**config.mk**
```make
export PLATFORM = ihp-sg13g2
export DESIGN_NAME = voice_scheduler
export DESIGN_NICKNAME = d
export VERILOG_FILES = /design/src/rtl/voice_scheduler.sv
export SDC_FILE = /design/constraint.sdc
export NUM_CORES = 1
export LEC_CHECK = 0
export ABC_CLOCK_PERIOD_IN_PS = 1920
export BUFFER_PORTS_ARGS = -buffer_cell sg13g2_buf_2
export CAP_MARGIN = 20
export CORE_MARGIN = 25
export CORE_UTILIZATION = 45
export CTS_CLUSTER_DIAMETER = 40
export DETAILED_ROUTE_END_ITERATION = 7
export PLACE_DENSITY = 0.78
export SKIP_LAST_GASP = 1
export SYNTH_ARGS = -nofsm -noshare
export SYNTH_HDL_FRONTEND = slang
export SYNTH_SLANG_ARGS = --single-unit
```
**constraint.sdc**
```tcl
create_clock -name clock -period 1.92 [get_ports clock]
set_input_delay 0.288 -clock clock [delete_from_list [all_inputs] [get_ports clock]]
set_output_delay 0.288 -clock clock [all_outputs]
set_load 0.01 [all_outputs]
```
**src/rtl/voice_scheduler.sv**
```systemverilog
// Voice allocator: maps MIDI note-on/off events onto NUM_VOICES divider channels,
// reusing a matching voice, else a free one, else stealing the oldest sounding voice.
module voice_scheduler #(
  parameter int NUM_VOICES = 8,
  parameter int DIV_W      = 27,
  parameter int AGE_W      = 8
) (
  input  logic                        clock,
  input  logic                        clr_n,
  input  logic                        evt_valid,
  output logic                        evt_ready,
  input  logic                        evt_on,
  input  logic [6:0]                  evt_note,
  input  logic [DIV_W-1:0]            evt_div,
  input  logic                        panic,
  output logic [NUM_VOICES-1:0]       voice_gate,
  output logic [NUM_VOICES*DIV_W-1:0] voice_div,
  output logic [NUM_VOICES*7-1:0]     voice_note,
  output logic [NUM_VOICES-1:0]       voice_clr,
  output logic                        stolen
);

  localparam int IDX_W = (NUM_VOICES > 1) ? $clog2(NUM_VOICES) : 1;
  localparam logic [IDX_W-1:0] LAST_IDX = IDX_W'(NUM_VOICES - 1);
  localparam logic [AGE_W-1:0] AGE_MAX  = '1;

  typedef enum logic [1:0] {IDLE, SCAN, COMMIT} state_t;

  state_t state, state_next;

  logic                  accept;
  logic                  ev_on;
  logic [6:0]            ev_note;
  logic [DIV_W-1:0]      ev_div;
  logic [IDX_W-1:0]      idx;

  logic                  match_found, free_found, old_found;
  logic [IDX_W-1:0]      match_idx, free_idx, old_idx;
  logic [AGE_W-1:0]      old_age;

  logic [NUM_VOICES-1:0] gate_q;
  logic [DIV_W-1:0]      div_q  [NUM_VOICES];
  logic [6:0]            note_q [NUM_VOICES];
  logic [AGE_W-1:0]      age_q  [NUM_VOICES];

  logic                  commit_on, commit_off, commit_steal;
  logic [IDX_W-1:0]      target;

  assign evt_ready = (state == IDLE) && !panic;
  assign accept    = evt_valid && evt_ready;

  always_ff @(posedge clock or negedge clr_n) begin
    if (!clr_n) state <= IDLE;
    else        state <= state_next;
  end

  always_comb begin
    state_next = state;
    case (state)
      IDLE:    if (accept) state_next = SCAN;
      SCAN:    if (idx == LAST_IDX) state_next = COMMIT;
      COMMIT:  state_next = IDLE;
      default: state_next = IDLE;
    endcase
    if (panic) state_next = IDLE;
  end

  // One voice is examined per SCAN cycle; voice state is frozen meanwhile.
  always_ff @(posedge clock or negedge clr_n) begin
    if (!clr_n) begin
      ev_on       <= 1'b0;
      ev_note     <= '0;
      ev_div      <= '0;
      idx         <= '0;
      match_found <= 1'b0;
      free_found  <= 1'b0;
      old_found   <= 1'b0;
      match_idx   <= '0;
      free_idx    <= '0;
      old_idx     <= '0;
      old_age     <= '0;
    end else if (accept) begin
      ev_on       <= evt_on;
      ev_note     <= evt_note;
      ev_div      <= evt_div;
      idx         <= '0;
      match_found <= 1'b0;
      free_found  <= 1'b0;
      old_found   <= 1'b0;
      match_idx   <= '0;
      free_idx    <= '0;
      old_idx     <= '0;
      old_age     <= '0;
    end else if (state == SCAN) begin
      if (gate_q[idx] && (note_q[idx] == ev_note) && !match_found) begin
        match_found <= 1'b1;
        match_idx   <= idx;
      end
      if (!gate_q[idx] && !free_found) begin
        free_found <= 1'b1;
        free_idx   <= idx;
      end
      if (gate_q[idx] && (!old_found || (age_q[idx] > old_age))) begin
        old_found <= 1'b1;
        old_idx   <= idx;
        old_age   <= age_q[idx];
      end
      idx <= idx + 1'b1;
    end
  end

  always_comb begin
    commit_on    = 1'b0;
    commit_off   = 1'b0;
    commit_steal = 1'b0;
    target       = '0;
    if ((state == COMMIT) && !panic) begin
      if (ev_on) begin
        if (ev_div != '0) begin
          if (match_found) begin
            commit_on = 1'b1;
            target    = match_idx;
          end else if (free_found) begin
            commit_on = 1'b1;
            target    = free_idx;
          end else if (old_found) begin
            commit_on    = 1'b1;
            commit_steal = 1'b1;
            target       = old_idx;
          end
        end
      end else if (match_found) begin
        commit_off = 1'b1;
        target     = match_idx;
      end
    end
  end

  // Voice bank: changes only at a commit, a panic or a reset.
  always_ff @(posedge clock or negedge clr_n) begin
    if (!clr_n) begin
      gate_q    <= '0;
      voice_clr <= '0;
      stolen    <= 1'b0;
      for (int v = 0; v < NUM_VOICES; v++) begin
        div_q[v]  <= '0;
        note_q[v] <= '0;
        age_q[v]  <= '0;
      end
    end else begin
      voice_clr <= '0;
      stolen    <= 1'b0;
      if (panic) begin
        gate_q <= '0;
        for (int v = 0; v < NUM_VOICES; v++) age_q[v] <= '0;
      end else if (commit_on) begin
        stolen <= commit_steal;
        for (int v = 0; v < NUM_VOICES; v++) begin
          if (target == IDX_W'(v)) begin
            gate_q[v]    <= 1'b1;
            note_q[v]    <= ev_note;
            div_q[v]     <= ev_div;
            age_q[v]     <= '0;
            voice_clr[v] <= 1'b1;
          end else if (gate_q[v] && (age_q[v] != AGE_MAX)) begin
            age_q[v] <= age_q[v] + 1'b1;
          end
        end
      end else if (commit_off) begin
        gate_q[target] <= 1'b0;
      end
    end
  end

  assign voice_gate = gate_q;

  for (genvar v = 0; v < NUM_VOICES; v++) begin : g_flat
    assign voice_div[v*DIV_W +: DIV_W] = div_q[v];
    assign voice_note[v*7 +: 7]        = note_q[v];
  end

endmodule
```
== After elaboration in Yosys (flattened, before gate mapping) ==
Index checks and enable logic that the tools add are counted.

* Register bits after elaboration: 413
* Output and inout bits: 290
* Word-level logic and storage cells: 259

* $add $sub $neg: 9
* $lt $le $gt $ge: 5
* Equal/unequal tests: 29
* Multiplexer cells: 99
* Bitwise logic cells: 4
* Reduce and logical (&&, ||, !) cells: 67

{| class="wikitable"
|+ Operators by type and width
! kind !! number
|-
| 8-bit 2-to-1 mux || 26
|-
| 64-bit 2-to-1 mux || 2
|-
| 8-bit by 1-bit adder with 8-bit output (second input constant) || 8
|-
| 8-bit inequality test (second input constant) || 8
|-
| 3-bit 2-to-1 mux || 18
|-
| 1-bit 2-to-1 mux || 43
|-
| 2-bit AND reduction || 20
|-
| 27-bit nonzero test || 1
|-
| 3-bit nonzero test || 9
|-
| 8-bit binary-select mux with 3-bit select || 1
|-
| 3-bit by 2-bit inequality test with 1-bit output (second input constant) || 8
|-
| 3-bit AND reduction || 8
|-
| 7-bit binary-select mux with 3-bit select || 1
|-
| 1-bit logical AND || 16
|-
| 3-bit equality test (second input constant) || 5
|-
| 7-bit 2-to-1 mux || 2
|-
| 2-bit nonzero test || 5
|-
| 8-bit bitwise AND || 1
|-
| 8-bit greater-than comparator || 1
|-
| 3-bit by 4-bit < comparator with 1-bit output (second input constant) || 2
|-
| 8-bit NOT || 1
|-
| 7-bit equality test || 1
|-
| 3-bit by 2-bit equality test with 1-bit output (second input constant) || 2
|-
| 2-bit 2-to-1 mux || 3
|-
| other kinds (16) || 21
|}

== Logic depth before layout (Yosys ltp) ==
* Word-level depth: 15
* Mapped depth: 12

== Worst setup path before layout ==
No wires, ideal clock.

* Path type: register to register
* Start point: register idx[0]
* End point: register old_idx[0]
* Arrival time: 1495 ps
* Setup slack: 302 ps
* Stages on the path, launching flop included: 12
* Period minus slack after synthesis: 1618 ps
* Path through: dfrbpq_1 -> buf_8 -> buf_8 -> mux4_1 -> mux2_2 -> nor3_1 -> or4_1 -> a221oi_1 -> o21ai_1 -> a21oi_2 -> buf_8 -> mux2_1

* Cells in the longest elaborated chain, start to end: 9
* Elaborated cells on any way between the ends: 14
* Those cells by class: order compare: 1; mux: 8; bitwise: 1; reduce/logical: 4

{| class="wikitable"
|+ Ends and longest elaborated chain
! element !! RTL line !! RTL
|-
| start, declared || 35 || <nowiki>logic [IDX_W-1:0] idx;</nowiki>
|-
| start signal, assigned || 108 || <nowiki>idx <= idx + 1'b1;</nowiki>
|-
| 3-bit NOT with 4-bit output (not written as such) || 103 || <nowiki>if (gate_q[idx] && (!old_found || (age_q[idx] > old_age))) begin</nowiki>
|-
| 8-bit binary-select mux with 3-bit select || 103 ||
|-
| 8-bit 2-to-1 mux (not written as such) (2 in a row) || 103 ||
|-
| 8-bit greater-than comparator || 103 ||
|-
| 1-bit logical OR || 103 ||
|-
| 1-bit logical AND || 103 ||
|-
| 2-bit nonzero test (no source line) || - ||
|-
| 2-bit AND reduction (no source line) || - ||
|-
| end signal, assigned || 105 || <nowiki>old_idx <= idx;</nowiki>
|-
| end, declared || 38 || <nowiki>logic [IDX_W-1:0] match_idx, free_idx, old_idx;</nowiki>
|}

Several ways; a longest one is shown, not always the timed one. The select of a mux whose other input is x is not followed.
A chain may end at the register's enable or synchronous reset.

== Worst setup path in the final report ==
* Start point: register ev_div[20]
* End point: register note_q (netlist bit voice_note[47])

* Cells in the longest elaborated chain, start to end: 6
* Elaborated cells on any way between the ends: 9
* Those cells by class: eq/ne: 1; mux: 6; reduce/logical: 2

{| class="wikitable"
|+ Ends and longest elaborated chain
! element !! RTL line !! RTL
|-
| start, declared || 34 || <nowiki>logic [DIV_W-1:0] ev_div;</nowiki>
|-
| start signal, assigned || 85 || <nowiki>ev_div <= evt_div;</nowiki>
|-
| 27-bit nonzero test * || 119 || <nowiki>if (ev_div != '0) begin</nowiki>
|-
| 3-bit 2-to-1 mux || 119 ||
|-
| 3-bit 2-to-1 mux || 118 || <nowiki>if (ev_on) begin</nowiki>
|-
| 3-bit 2-to-1 mux || 117 || <nowiki>if ((state == COMMIT) && !panic) begin</nowiki>
|-
| 3-bit equality test || 159 || <nowiki>if (target == IDX_W'(v)) begin</nowiki>
|-
| 3-bit AND reduction (no source line) * || - ||
|-
| end signal, assigned by index || 161 || <nowiki>note_q[v] <= ev_note;</nowiki>
|-
| end, declared || 43 || <nowiki>logic [6:0] note_q [NUM_VOICES];</nowiki>
|}

Every way passes the cells marked *; elsewhere a longest branch is shown, timed or not.

==> impl_metrics.yaml <==
power_and_ir_drop:
  ir_drop_v: 0.0147
  powerDensity_nw_per_um2: 595
  p_leak_uw: 2.39
synthesis:
  synth_common_cells: "413 x dfrbpq_1, 339 x mux2_1, 63 x o21ai_1"
  synth.most_common_cell: "dfrbpq_1"
  netlist_area_um2: 34200
  syn_inst: 1426
  yosysTopAreaCellShare_pct: 59.2
  netlist_top_cells_area: "dfrbpq_1 59%, mux2_1 18%, mux4_1 3.7%"
  syn_area_per_cell_um2: 24.0
  ys.flop_type: "dfrbpq_1"
  netlist.top_cell.by_area: "dfrbpq_1"
  ys_ff_latch: 413
  ys_types: 39
  yosysSeqAreaShare_pct: 59.2
  yosys_warnings: 1
  synth_nets: 1465
drt:
  viasPerCell: 6.59
  via_count: 13273
  remaining_drc_errors: 0
  drt_pre_antenna_iters: 5
  drt_iter0_drc: 745
  post_drt_wl_per_cell_um: 40.5
  drt-total-wl_um: 81700
  postRouteAntennaNets: 0
sta:
  drv_fanout: 1
  fin_crit_sh_pct: 97.0
  timing.fmax_mhz: 537
  setup_violations: 0
  slew_viol_final: 0
  finClkSkew_ns: 0.0120
  finalWorstSetupSlack_ns: 0.0584
  rsz0062_at_grt: "yes"
  whs_ns: 0.0637
  fin_crit_ns: 1.86
  fin_tns_setup_ns: 0
  tightestPinTransition_ns: 0.375
  hold_violations: 0
  slew_headroom_pct: 85.1
clock_tree:
  cts_hold_buf: 0
  clkTransAtPathRegs_ns: 0.02
  clk_latency_ns: 0.41
  cts_root_buf: "buf_8"
  cts.sinks: 413
  cts_tree: "built"
  cts_buffers: 94
  cts_htree_levels: 4
  clockBufferDepth: 3
worst_setup_path:
  critPathLaunchType: "flop"
  critPathMaxFanout: 8
  critical_path_class: "reg -> reg"
  cp_data_required_time_ns: 2.20
  cp.arrival_ns: 2.15
  endpoint_kind: "flop"
grt:
  grt_pass1_wl_um: 118000
  grt_usage_pct: 9.75
  grt_max_degree: 17
  antenna_found_initial: 0
  gr-total-overflow: 0
  grt_pass1_vias: 13840
layout:
  drive_gt1_share_pct: 29.0
  utilization_pct: 57.5
  diodes: 0
  ff_latch_area_um2: 20200
  syn_to_final_growth_pct: 26.0
  fillers: 3530
  multi_input_area_um2: 11900
  layout.nets: 2003
  design_area_um2: 43100
place:
  portBuffers: 328
  place_congestion: 0.635
  dp_slack_ns: -0.186
  place_area_um2: 37600
  hpwl_um: 62600
floorplanning:
  core_area_um2: 74900
  die_x_um: 326
  taps: 0
  io_pins: 329
  fp-row-count: 72
  initial_core_util_pct: 45.6
  fp.dieH_um: 326
  die-area_um2: 106000
job:
  maxCapViolations: 0
min_path:
  hold_class: "in -> reg"
status:
  outcome: "finished, violations left"
  violations: "fanout limit"
layout by cell type (no fill, tap or decap), drive strengths merged, types with 2 or more instances in the layout:
cell	count
buf	693
dfrbpq	413
mux2	340
inv	84
o21ai	63
nand2	60
nor2	59
a21oi	51
nand3	35
mux4	33
and2	28
xor2	19
a21o	18
nor3	16
a22oi	15
nand2b	15
nor4	15
xnor2	14
nand4	13
and3	13
and4	5
nor2b	4
or2	3
or3	2
nand3b	2
kinds of logic after synthesis:
| group | count (synthesis) | synth area share, % |
|---|---|---|
| AO/OA/AOI/OAI | 148 | 4.28 |
| XOR/XNOR | 33 | 1.40 |
| buffers and inverters | 188 | 5.92 |
| flip-flops | 413 | 59.2 |
| multiplexers | 373 | 21.7 |
| AND/OR/NAND/NOR | 271 | 7.44 |
registers in the layout, summed over array words and instances, names as in the netlist, 7 cells and up:
signal,count
old_age,8
voice_gate,8
voice_note,56
voice_div,216
ev_note,7
voice_clr,8
age_q,64
ev_div,27
critical path, cell delays in order, from the launching register on:
cell      delay (ns)
dfrbpq_2        0.21
nor4_2          0.17
buf_2           0.15
nand4_1         0.11
buf_2           0.13
nor3_2          0.14
buf_2           0.14
nor4_2          0.07
nand3_1         0.06
buf_4           0.11
buf_4           0.15
buf_8           0.12
mux2_1          0.17
per-stage QoR:
step | cells | total power [uW]
global placement | 1846 | 14000
CTS | 2000 | 25600
detailed placement | 1846 | 14000
global route | 2015 | 26100
finish | 2015 | 25600
floorplan | 1426 | 13600
layer usage:
metal   track usage, %  wire length (um)  vias to the layer above
Metal1               -                 -                     6508
Metal2            22.8             41100                     6433
Metal3            16.6             38600                      324
Metal4           0.151              1890                        8
Metal5               0               138                        -
where the power goes:
group	total [uW]	switching (uW)	internal, uW
Combinational	1830	797	1030
Sequential	12100	193	11900
Clock	11700	3350	8300
final cells by class:
class | instances | area share [%]
Sequential cell | 413 | 47.0
Multi-Input combinational cell | 825 | 27.7
Timing Repair Buffer | 579 | 12.5
Clock buffer | 114 | 11.5
Clock inverter | 33 | 0.662
Inverter | 51 | 0.645
final timing paths:
| check | from | endpoint | slack (ns) | depth (start not counted) |
|---|---|---|---|---|
| setup / recovery | ev_div[20]$_DFFE_PN0P_ | voice_note[47]$_DFFE_PN0P_ | 0.06 | 12 |
| hold / removal | evt_on | ev_on$_DFFE_PN0P_ | 0.06 | 3 |
| setup reg to reg | ev_div[20]$_DFFE_PN0P_ | voice_note[47]$_DFFE_PN0P_ | 0.06 | 12 |
| hold reg to reg | free_idx[1]$_DFFE_PN0P_ | free_idx[1]$_DFFE_PN0P_ | 0.31 | 2 |
| max in group asynchronous | clr_n | voice_div[196]$_DFFE_PN0P_ | 1.07 | 5 |
| min in group asynchronous | clr_n | ev_div[21]$_DFFE_PN0P_ | 0.31 | 2 |
what timing repair did:
| item | CTS | global route |
|---|---|---|
| setup buffers | 7 | 15 |
| gates resized for setup | 3 | 16 |
| setup endpoints to repair | 243 | 200 |
| pin swaps | 4 | 10 |
Note: power is estimated with default switching activity, not from simulation.
